--- src/rtl/y86_pkg.sv ---
// Shared encodings for the Y86-64 pipeline: instruction codes, ALU functions,
// branch/move conditions, status codes, and the condition evaluator.
package y86_pkg;

  localparam logic [3:0] I_HALT   = 4'h0;
  localparam logic [3:0] I_NOP    = 4'h1;
  localparam logic [3:0] I_RRMOVQ = 4'h2;
  localparam logic [3:0] I_IRMOVQ = 4'h3;
  localparam logic [3:0] I_RMMOVQ = 4'h4;
  localparam logic [3:0] I_MRMOVQ = 4'h5;
  localparam logic [3:0] I_OPQ    = 4'h6;
  localparam logic [3:0] I_JXX    = 4'h7;
  localparam logic [3:0] I_CALL   = 4'h8;
  localparam logic [3:0] I_RET    = 4'h9;
  localparam logic [3:0] I_PUSHQ  = 4'hA;
  localparam logic [3:0] I_POPQ   = 4'hB;

  typedef enum logic [1:0] {
    ALU_ADD = 2'd0,
    ALU_SUB = 2'd1,
    ALU_AND = 2'd2,
    ALU_XOR = 2'd3
  } alu_fun_e;

  localparam logic [3:0] C_ALWAYS = 4'h0;
  localparam logic [3:0] C_LE     = 4'h1;
  localparam logic [3:0] C_L      = 4'h2;
  localparam logic [3:0] C_E      = 4'h3;
  localparam logic [3:0] C_NE     = 4'h4;
  localparam logic [3:0] C_GE     = 4'h5;
  localparam logic [3:0] C_G      = 4'h6;

  localparam logic [2:0] S_AOK = 3'd1;
  localparam logic [2:0] S_HLT = 3'd2;
  localparam logic [2:0] S_ADR = 3'd3;
  localparam logic [2:0] S_INS = 3'd4;

  localparam logic [3:0] RNONE = 4'hF;

  // Unknown condition codes resolve to "not taken".
  function automatic logic cond_eval(input logic [3:0] ifun, input logic zf,
                                     input logic sf, input logic of);
    logic lt;
    lt = sf ^ of;
    case (ifun)
      C_ALWAYS: cond_eval = 1'b1;
      C_LE:     cond_eval = lt | zf;
      C_L:      cond_eval = lt;
      C_E:      cond_eval = zf;
      C_NE:     cond_eval = ~zf;
      C_GE:     cond_eval = ~lt;
      C_G:      cond_eval = ~lt & ~zf;
      default:  cond_eval = 1'b0;
    endcase
  endfunction

endpackage

--- src/rtl/y86_alu.sv ---
// Combinational Y86-64 ALU: computes b OP a and the ZF/SF/OF flags.
module y86_alu
  import y86_pkg::*;
#(
  parameter int W = 64
) (
  input  logic [W-1:0] a,
  input  logic [W-1:0] b,
  input  alu_fun_e     fun,
  output logic [W-1:0] result,
  output logic         zf,
  output logic         sf,
  output logic         of
);

  always_comb begin
    result = b + a;
    of     = 1'b0;
    case (fun)
      ALU_ADD: begin
        result = b + a;
        of     = (a[W-1] == b[W-1]) && (result[W-1] != a[W-1]);
      end
      ALU_SUB: begin
        result = b - a;
        of     = (a[W-1] != b[W-1]) && (result[W-1] != b[W-1]);
      end
      ALU_AND: result = b & a;
      ALU_XOR: result = b ^ a;
      default: result = b + a;
    endcase
    zf = (result == '0);
    sf = result[W-1];
  end

endmodule

--- src/rtl/execute_stage.sv ---
// Y86-64 execute stage: E pipeline register, ALU operand selection, condition
// codes and Cnd resolution, with results presented combinationally downstream.
module execute_stage #(
  parameter int         W     = 64,
  parameter logic [3:0] RNONE = 4'hF
) (
  input  logic         clk,
  input  logic         rst_n,
  input  logic         E_bubble,
  input  logic         E_stall,
  input  logic [2:0]   d_stat,
  input  logic [3:0]   d_icode,
  input  logic [3:0]   d_ifun,
  input  logic [W-1:0] d_valC,
  input  logic [W-1:0] d_valA,
  input  logic [W-1:0] d_valB,
  input  logic [3:0]   d_dstE,
  input  logic [3:0]   d_dstM,
  input  logic [3:0]   d_srcA,
  input  logic [3:0]   d_srcB,
  input  logic [2:0]   m_stat,
  input  logic [2:0]   W_stat,
  output logic [3:0]   E_icode,
  output logic [3:0]   E_dstM,
  output logic [3:0]   E_srcA,
  output logic [3:0]   E_srcB,
  output logic [2:0]   e_stat,
  output logic [3:0]   e_icode,
  output logic [3:0]   e_ifun,
  output logic         e_Cnd,
  output logic [W-1:0] e_valE,
  output logic [W-1:0] e_valA,
  output logic [3:0]   e_dstE,
  output logic [3:0]   e_dstM,
  output logic         cc_zf,
  output logic         cc_sf,
  output logic         cc_of
);

  import y86_pkg::*;

  typedef struct packed {
    logic [2:0]   stat;
    logic [3:0]   icode;
    logic [3:0]   ifun;
    logic [W-1:0] valC;
    logic [W-1:0] valA;
    logic [W-1:0] valB;
    logic [3:0]   dstE;
    logic [3:0]   dstM;
    logic [3:0]   srcA;
    logic [3:0]   srcB;
  } ereg_t;

  typedef struct packed {
    logic zf;
    logic sf;
    logic of;
  } cc_t;

  localparam ereg_t E_BUBBLE = '{
    stat:  S_AOK,
    icode: I_NOP,
    ifun:  4'h0,
    valC:  '0,
    valA:  '0,
    valB:  '0,
    dstE:  RNONE,
    dstM:  RNONE,
    srcA:  RNONE,
    srcB:  RNONE
  };

  localparam cc_t CC_RESET = '{zf: 1'b1, sf: 1'b0, of: 1'b0};

  ereg_t        e_q, e_d;
  cc_t          cc_q, cc_d;
  logic [W-1:0] alu_a, alu_b, alu_r;
  alu_fun_e     alu_fun;
  logic         alu_zf, alu_sf, alu_of;
  logic         set_cc;

  // Bubble wins over stall so a squashed instruction never lingers.
  always_comb begin
    e_d = e_q;
    if (E_bubble) begin
      e_d = E_BUBBLE;
    end else if (!E_stall) begin
      e_d.stat  = d_stat;
      e_d.icode = d_icode;
      e_d.ifun  = d_ifun;
      e_d.valC  = d_valC;
      e_d.valA  = d_valA;
      e_d.valB  = d_valB;
      e_d.dstE  = d_dstE;
      e_d.dstM  = d_dstM;
      e_d.srcA  = d_srcA;
      e_d.srcB  = d_srcB;
    end
  end

  always_comb begin
    alu_a = '0;
    case (e_q.icode)
      I_RRMOVQ, I_OPQ:             alu_a = e_q.valA;
      I_IRMOVQ, I_RMMOVQ, I_MRMOVQ: alu_a = e_q.valC;
      I_CALL, I_PUSHQ:             alu_a = '0 - W'(8);
      I_RET, I_POPQ:               alu_a = W'(8);
      default:                     alu_a = '0;
    endcase
  end

  always_comb begin
    alu_b = '0;
    case (e_q.icode)
      I_RMMOVQ, I_MRMOVQ, I_OPQ, I_CALL, I_RET, I_PUSHQ, I_POPQ: alu_b = e_q.valB;
      default:                                                   alu_b = '0;
    endcase
  end

  // Out-of-range OPq functions fall back to add; decode already raised INS.
  always_comb begin
    alu_fun = ALU_ADD;
    if (e_q.icode == I_OPQ && e_q.ifun[3:2] == 2'b00) begin
      alu_fun = alu_fun_e'(e_q.ifun[1:0]);
    end
  end

  y86_alu #(.W(W)) u_alu (
    .a      (alu_a),
    .b      (alu_b),
    .fun    (alu_fun),
    .result (alu_r),
    .zf     (alu_zf),
    .sf     (alu_sf),
    .of     (alu_of)
  );

  // A downstream exception blocks the flag write in the very same cycle.
  assign set_cc = (e_q.icode == I_OPQ) && (m_stat == S_AOK) && (W_stat == S_AOK);

  always_comb begin
    cc_d = cc_q;
    if (set_cc) begin
      cc_d.zf = alu_zf;
      cc_d.sf = alu_sf;
      cc_d.of = alu_of;
    end
  end

  always_ff @(posedge clk or negedge rst_n) begin
    if (!rst_n) begin
      e_q  <= E_BUBBLE;
      cc_q <= CC_RESET;
    end else begin
      e_q  <= e_d;
      cc_q <= cc_d;
    end
  end

  always_comb begin
    e_Cnd = 1'b0;
    if (e_q.icode == I_RRMOVQ || e_q.icode == I_JXX) begin
      e_Cnd = cond_eval(e_q.ifun, cc_q.zf, cc_q.sf, cc_q.of);
    end
  end

  assign e_dstE  = (e_q.icode == I_RRMOVQ && !e_Cnd) ? RNONE : e_q.dstE;
  assign e_valE  = alu_r;
  assign e_valA  = e_q.valA;
  assign e_stat  = e_q.stat;
  assign e_icode = e_q.icode;
  assign e_ifun  = e_q.ifun;
  assign e_dstM  = e_q.dstM;

  assign E_icode = e_q.icode;
  assign E_dstM  = e_q.dstM;
  assign E_srcA  = e_q.srcA;
  assign E_srcB  = e_q.srcB;

  assign cc_zf = cc_q.zf;
  assign cc_sf = cc_q.sf;
  assign cc_of = cc_q.of;

endmodule
--- config.mk ---
export PLATFORM = ihp-sg13g2
export DESIGN_NAME = execute_stage
export DESIGN_NICKNAME = d
export VERILOG_FILES = /design/src/rtl/y86_pkg.sv /design/src/rtl/y86_alu.sv /design/src/rtl/execute_stage.sv
export SDC_FILE = /design/constraint.sdc
export NUM_CORES = 1
export LEC_CHECK = 0
export ABC_AREA = 1
export BUFFER_PORTS_ARGS = -buffer_cell sg13g2_buf_2
export CAP_MARGIN = 15
export CELL_PAD_IN_SITES_DETAIL_PLACEMENT = 1
export CELL_PAD_IN_SITES_GLOBAL_PLACEMENT = 2
export CORE_ASPECT_RATIO = 1.25
export CORE_UTILIZATION = 37
export CTS_CLUSTER_DIAMETER = 40
export DETAILED_ROUTE_END_ITERATION = 10
export PLACE_DENSITY_LB_ADDON = 0.08
export SLEW_MARGIN = 0
export SYNTH_ARGS = -nofsm -noshare
export SYNTH_HDL_FRONTEND = slang
export SYNTH_SLANG_ARGS = --single-unit
--- constraint.sdc ---
create_clock -name clk -period 12.6 [get_ports clk]
set_clock_uncertainty 0.15 [all_clocks]
set_input_delay 0.63 -clock clk [delete_from_list [all_inputs] [get_ports clk]]
set_output_delay 0.63 -clock clk [all_outputs]
set_load 0.02 [all_outputs]
==> impl_metrics.py, run 1 <==
metrics = {
    "outcome": {
        "status": "finished, final reports clean",
    },
    "route": {
        "ant_nets": 0,
        "dr.pass1.iters": 5,
        "viasPerCell": 5.88,
        "dr.first_iter.drc_count": 934,
        "wl_per_cell_um": 31.9,
        "routed_wl_um": 108000,
        "via_count": 19900,
        "drc": 0,
    },
    "clocking": {
        "clk_latency_ps": 290,
        "clk_pin_slew_worst_paths_ps": 20,
        "numCtsBuffers": 56,
        "cts_resized": 0,
        "cts_post_setup_buffers_inserted": 0,
        "cts_tree": "built",
        "postCtsHoldBufs": 0,
        "max-clock-path-buffers": 3,
        "h-tree-depth": 3,
        "clkSinkCount": 222,
        "clockRootBuffer": "buf_16",
    },
    "cells_and_area": {
        "final_cell_mix": "nand2_1, inv_1, buf_2",
        "layout_commonest_cell": "nand2_1",
        "drive_gt1_share_pct": 22.8,
        "fillers": 6924,
        "diodes": 0,
        "syn2layout_area_growth_pct": 17.1,
        "final_nets": 3571,
    },
    "yosys": {
        "synth_flop_cell": "dfrbpq_1",
        "ys_types": 36,
        "avgSynthCellArea_um2": 11.6,
        "synth_xor_xnor_area_share_pct": 0.728,
        "netlist_area_um2": 33900,
        "ys.warnings.count": 1,
        "synth_compound_area_share_pct": 18.3,
        "ys_seq_area_share_pct": 32.1,
        "yosys-mux-area-fraction_pct": 0,
        "synth_seq_cells": 222,
        "synth_comb_area_leader": "simple AND/OR/NAND/NOR gates",
        "syn_inst": 2928,
        "synth-simple-area-share_pct": 33.7,
        "syn_nets": 3157,
    },
    "sta": {
        "max_slew_margin_pct": 73.3,
        "hold_violations": 0,
        "setup_viol": 0,
        "min_period_over_period_pct": 47.3,
        "rsz0062_at_grt": "no",
        "setup_tns_ps": 0,
        "worst_pin_slew_ps": 669,
        "drv_fanout": 0,
        "period_minus_slack_ps": 5960,
        "holdWs_ps": 148,
        "fmax_ghz": 0.168,
        "slew_violations": 0,
    },
    "pwr": {
        "power.static_leakage_nw": 3090,
        "power_density_nw_per_um2": 62.5,
        "peakVddDrop_v": 0.00147,
    },
    "critical_path": {
        "max_stage_delay_ps": 330,
        "cp_max_fo": 8,
        "ff2ff_setup_slack_ps": 6940,
        "path_class": "register to output port",
        "required_ps": 11820,
        "crit_path_end_kind": "output port",
        "crit_path_start_kind": "register",
        "critPathArrivalTime_ps": 5180,
        "crit_path_frequent_cell": "nand2_2",
        "slowest_stage": "dfrbpq_1",
        "worst_r2r_path_depth": 49,
    },
    "floorplanning": {
        "initial_core_util_pct": 37.3,
        "die_w_um": 306,
        "core_um2": 90900,
        "dieArea_um2": 114000,
        "die_y_um": 373,
        "rows": 89,
        "ios": 396,
        "tap_cells": 0,
    },
    "grt": {
        "first_global_vias": 21300,
        "grtUsageTotal_pct": 12.1,
        "antenna_found_initial": 0,
        "overflow": 0,
        "grt_pass1_wl_um": 159000,
        "grt_max_degree": 9,
    },
    "min_path": {
        "hold_class": "register to register",
        "whs_path_depth": 2,
    },
    "run": {
        "cap_viol_max_count": 0,
    },
    "place": {
        "portBuffers": 395,
        "finalWeightedCongestion": 0.625,
        "dp_hpwl_um": 91900,
    },
}
layer usage:
layer / GRT usage (%) / wire length (µm) / up-vias
Metal1: - / - / 10300
Metal3: 20.1 / 50200 / 268
Metal2: 28.7 / 55100 / 9344
Metal5: 0 / 124 / -
Metal4: 0.419 / 2400 / 4
cells in the mapped netlist, drive strengths merged (7+ instances only):
| cell type | n | area share, % |
|---|---|---|
| a21oi | 224 | 6.1 |
| a221oi | 51 | 2.2 |
| a22oi | 34 | 1.1 |
| and2 | 7 | 0.19 |
| and3 | 10 | 0.37 |
| buf | 231 | 7.2 |
| dfrbpq | 222 | 32 |
| inv | 464 | 7.9 |
| nand2 | 727 | 18 |
| nand2b | 43 | 1.2 |
| nand3 | 129 | 3.5 |
| nor2 | 295 | 6.6 |
| nor2b | 74 | 2.2 |
| nor3 | 51 | 1.7 |
| o21ai | 329 | 8.8 |
| xnor2 | 15 | 0.64 |
sequential cells by signal (all words and copies together) (netlist names):
signal	flops
E_srcB	4
cc_zf	1
cc_sf	1
e_stat	3
E_dstM	4
cc_of	1
e_valA	64
E_srcA	4
E_icode	4
e_q	132
e_ifun	4
where the power goes:
| part | switching [mW] | internal (mW) |
|---|---|---|
| logic | 0.239 | 0.118 |
| clock network | 0.312 | 0.793 |
| registers | 0.0175 | 0.999 |
logic make-up after synthesis:
group | after synthesis
AO/OA/AOI/OAI | 643
flip-flops | 222
XOR/XNOR | 17
buffers and inverters | 695
AND/OR/NAND/NOR | 1351
stage by stage:
step | setup slack, ps | instance area [µm²] | instances | utilization [%] | power [mW]
after floorplan | 8120 | 33900 | 2928 | - | 1.26
after global placement | 6970 | 36400 | 3284 | 40.1 | 1.37
after detailed placement | 6790 | 36400 | 3284 | 40.1 | 1.38
after CTS | 6600 | 39700 | 3378 | 43.7 | 2.48
after global routing | 5990 | 39700 | 3378 | 43.7 | 2.56
final | 6640 | 39700 | 3378 | 43.7 | 2.48
critical path: cells and delay by family, from the launching register on:
kind / cells / cell delay (ps)
AO/OA/AOI/OAI: 2 / 410
buffers and inverters: 7 / 980
flip-flops: 1 / 330
AND/OR/NAND/NOR: 49 / 3130
final timing paths:
path                                         from                endpoint
max                        E_icode[2]$_DFFE_PN0P_              e_valE[63]
min                           e_q[71]$_DFFE_PN0P_     e_q[71]$_DFFE_PN0P_
max reg2reg                E_icode[2]$_DFFE_PN0P_       cc_zf$_DFFE_PN1P_
min reg2reg                   e_q[71]$_DFFE_PN0P_     e_q[71]$_DFFE_PN0P_
max in group asynchronous                   rst_n     e_q[34]$_DFFE_PN0P_
min in group asynchronous                   rst_n  e_valA[44]$_DFFE_PN0P_
layout make-up:
| class | instances | area (µm²) | area share (%) |
|---|---|---|---|
| Multi-Input combinational cell | 2011 | 17900 | 45.1 |
| Sequential cell | 222 | 10900 | 27.4 |
| Timing Repair Buffer | 587 | 4980 | 12.5 |
| Clock buffer | 72 | 3090 | 7.79 |
| Inverter | 464 | 2670 | 6.73 |
| Clock inverter | 22 | 180 | 0.453 |
No activity file was read; power rests on OpenSTA's default activity.
==> run 2, diff against run 1 <==
ABC_AREA = 0   (was 1)
CORE_UTILIZATION = 36   (was 37)
clock period = 5.7 ns   (was 12.6 ns; I/O delays follow)
==> run 2 against run 1 <==
Net effect:
- combinational power rose to 3.8 times the previous value
- critical endpoint is now e_valE[61]
- largest cell class unchanged
- core utilization fell by 1.1 points
- non-clock buffer count rose by 504
- synthesized cell count rose by 46%
- sequential share of layout area fell by 8.4 points
- wire length rose by 77%
==> impl_metrics.py, run 2 <==
metrics = {
    "critical_path": {
        "startpoint": "E_icode[2]$_DFFE_PN0P_",
        "crit_end": "e_valE[61]",
        "required_ps": 5270,
        "crit_path_end_kind": "output port",
        "crit_path_frequent_cell": "buf_1",
        "ff2ff_setup_slack_ps": 490,
        "r2r-start": "E_icode[2]$_DFFE_PN0P_",
        "r2r-end": "cc_zf$_DFFE_PN1P_",
        "worst_r2r_path_depth": 25,
        "slowest_stage": "nand4_1",
        "critPathArrivalTime_ps": 4920,
        "path_class": "register to output port",
        "max_stage_delay_ps": 260,
        "crit_path_start_kind": "register",
        "cp_max_fo": 8,
        "crit_chain": "buf_1, xor2_1, and2_1, buf_1, buf_1, buf_1, buf_1, nand2_1, or2_1, o21ai_1, nor4_1, o21ai_1, nand4_1, a21o_1, nand4_1, buf_1, nand4_1, a21oi_1, and2_1, nor2_1, a221oi_1, nand2_1, buf_2",
    },
    "yosys": {
        "yosys-mux-area-fraction_pct": 1.40,
        "synth_seq_cells": 222,
        "synth-simple-area-share_pct": 33.0,
        "synth_xor_xnor_area_share_pct": 3.84,
        "synth_most_common_cell": "nand2_1",
        "synth_compound_area_share_pct": 25.1,
        "ys.warnings.count": 1,
        "ys_seq_area_share_pct": 22.1,
        "syn_inst": 4286,
        "netlist_area_um2": 49200,
        "syn_nets": 4515,
        "avgSynthCellArea_um2": 11.5,
        "yosys.area.top_type": "dfrbpq_1",
        "synth_comb_area_leader": "simple AND/OR/NAND/NOR gates",
        "ys_types": 39,
        "synth_area_leaders": "dfrbpq_1, a21oi_1, nand2_1",
        "yosys-top-cells-count": "nand2_1, a21oi_1, buf_1",
        "synth_flop_cell": "dfrbpq_1",
        "synth_top_area_share_pct": 22.1,
    },
    "place": {
        "finalWeightedCongestion": 0.612,
        "portBuffers": 395,
        "dp_hpwl_um": 159000,
        "pre_cts_ws_ps": 491,
    },
    "clocking": {
        "cts_resized": 0,
        "max-clock-path-buffers": 3,
        "clk_latency_ps": 320,
        "numCtsBuffers": 58,
        "cts_tree": "built",
        "clkSinkCount": 222,
        "clk_pin_slew_worst_paths_ps": 20,
        "clockRootBuffer": "buf_16",
        "h-tree-depth": 3,
    },
    "floorplanning": {
        "rows": 108,
        "ios": 396,
        "initial_core_util_pct": 36.5,
        "tap_cells": 0,
        "core_um2": 135000,
        "die_y_um": 448,
        "dieArea_um2": 164000,
        "die_w_um": 366,
    },
    "pwr": {
        "power.share.clock_pct": 42.6,
        "combPwrFrac_pct": 21.6,
        "p_switching_mw": 1.66,
        "peakVddDrop_v": 0.0176,
        "p_seq_share_pct": 35.8,
        "intPower_mw": 4.68,
        "power.static_leakage_nw": 4710,
        "power_density_nw_per_um2": 111,
        "switching_share_pct": 26.2,
    },
    "cells_and_area": {
        "syn2layout_area_growth_pct": 16.5,
        "fin_util_pct": 42.5,
        "diodes": 0,
        "final_nets": 5009,
        "largest_register_ff_count": 132,
        "final_cell_mix": "nand2_1, buf_1, a21oi_1",
        "fillers": 10200,
        "drive_gt1_share_pct": 11.2,
        "regMostFlops": "e_q",
        "layout_commonest_cell": "nand2_1",
    },
    "route": {
        "dr.pass1.iters": 5,
        "via_count": 32700,
        "dr.first_iter.drc_count": 2429,
        "ant_nets": 0,
        "drc": 0,
        "viasPerCell": 6.79,
        "wl_per_cell_um": 39.5,
        "routed_wl_um": 190000,
    },
    "grt": {
        "overflow": 0,
        "first_global_vias": 32700,
        "grt_max_degree": 9,
        "antenna_found_initial": 0,
        "grtUsageTotal_pct": 14.6,
        "grt_pass1_wl_um": 269000,
    },
    "sta": {
        "drv_fanout": 0,
        "min_period_over_period_pct": 93.9,
        "max_slew_margin_pct": 70.8,
        "hold_violations": 0,
        "setup_tns_ps": 0,
        "worst_pin_slew_ps": 733,
        "period_minus_slack_ps": 5350,
        "setup_ws_ps": 345,
        "slew_violations": 0,
        "setup_viol": 0,
        "holdWs_ps": 71.7,
        "fmax_ghz": 0.187,
    },
    "min_path": {
        "hold_class": "input pin to register",
        "min_from": "d_valB[61]",
    },
    "outcome": {
        "status": "finished, final reports clean",
    },
    "run": {
        "cap_viol_max_count": 0,
    },
}
-- run 2: final cells by class --
class	count	area, µm²	share of cell area [%]
multi-input combinational	3224	31100	54.3
sequential	222	10900	19.0
timing repair buffer	1091	10700	18.6
clock buffer	79	3450	6.02
inverter	183	1000	1.74
clock inverter	26	189	0.329
-- run 2: kinds of logic after synthesis --
| logic type | after synthesis |
|---|---|
| buffers and inverters | 840 |
| DFF | 222 |
| muxes | 38 |
| xor gates and xnor gates | 130 |
| AOI/OAI and AO/OA | 1211 |
| and+or+nand+nor | 1845 |
-- run 2: repair_timing --
item                                    4_1_cts  5_1_grt
setup buffers                                 0       31
hold buffers                                210        2
endpoints found under the setup margin        0        5
endpoints found under the hold margin       210        6
-- run 2: stage by stage --
| step | instances | power, mW | instance area [µm²] |
|---|---|---|---|
| finish | 4825 | 6.34 | 57300 |
| global route | 4825 | 6.55 | 57300 |
| CTS | 4792 | 6.31 | 57000 |
| detailed placement | 4477 | 3.52 | 49900 |
| global placement | 4477 | 3.52 | 49900 |
| floorplan | 4286 | 3.12 | 49200 |
-- run 2: metal layers --
metal   vias up  global-route usage, %  wire [µm]
Metal5        -                 0.0651        384
Metal3     1021                   24.4      87500
Metal2    16000                   34.5      94200
Metal1    15700                      -          -
Metal4       22                  0.349       8420
-- run 2: worst min-delay path by stage --
stage / depth (start not counted) / slack, ps / end
floorplan: 2 / 120 / e_q[148]$_DFFE_PN0P_
global route: 3 / 6 / E_icode[1]$_DFFE_PN0P_
finish: 3 / 70 / e_q[77]$_DFFE_PN0P_
global placement: 2 / 130 / e_q[170]$_DFFE_PN0P_
CTS: 3 / 3 / e_q[76]$_DFFE_PN0P_
detailed placement: 2 / 140 / e_q[157]$_DFFE_PN0P_
-- run 2: critical path: cells and delay by family, from the launching register on --
family                 cells  cell delay, ps
AO/OA/AOI/OAI              5            1060
XOR/XNOR                   1             240
buffers and inverters      7            1270
flip-flops                 1             250
AND/OR/NAND/NOR           10            1780
-- run 2: power groups by stage --
stage                     clock network, mW  logic (mW)  registers [mW]
after floorplan                           0       0.887            2.23
after detailed placement                  0        1.24            2.29
after global routing                   2.79        1.48            2.28
after global placement                    0        1.24            2.28
after CTS                              2.71        1.33            2.27
final                                  2.70        1.37            2.27
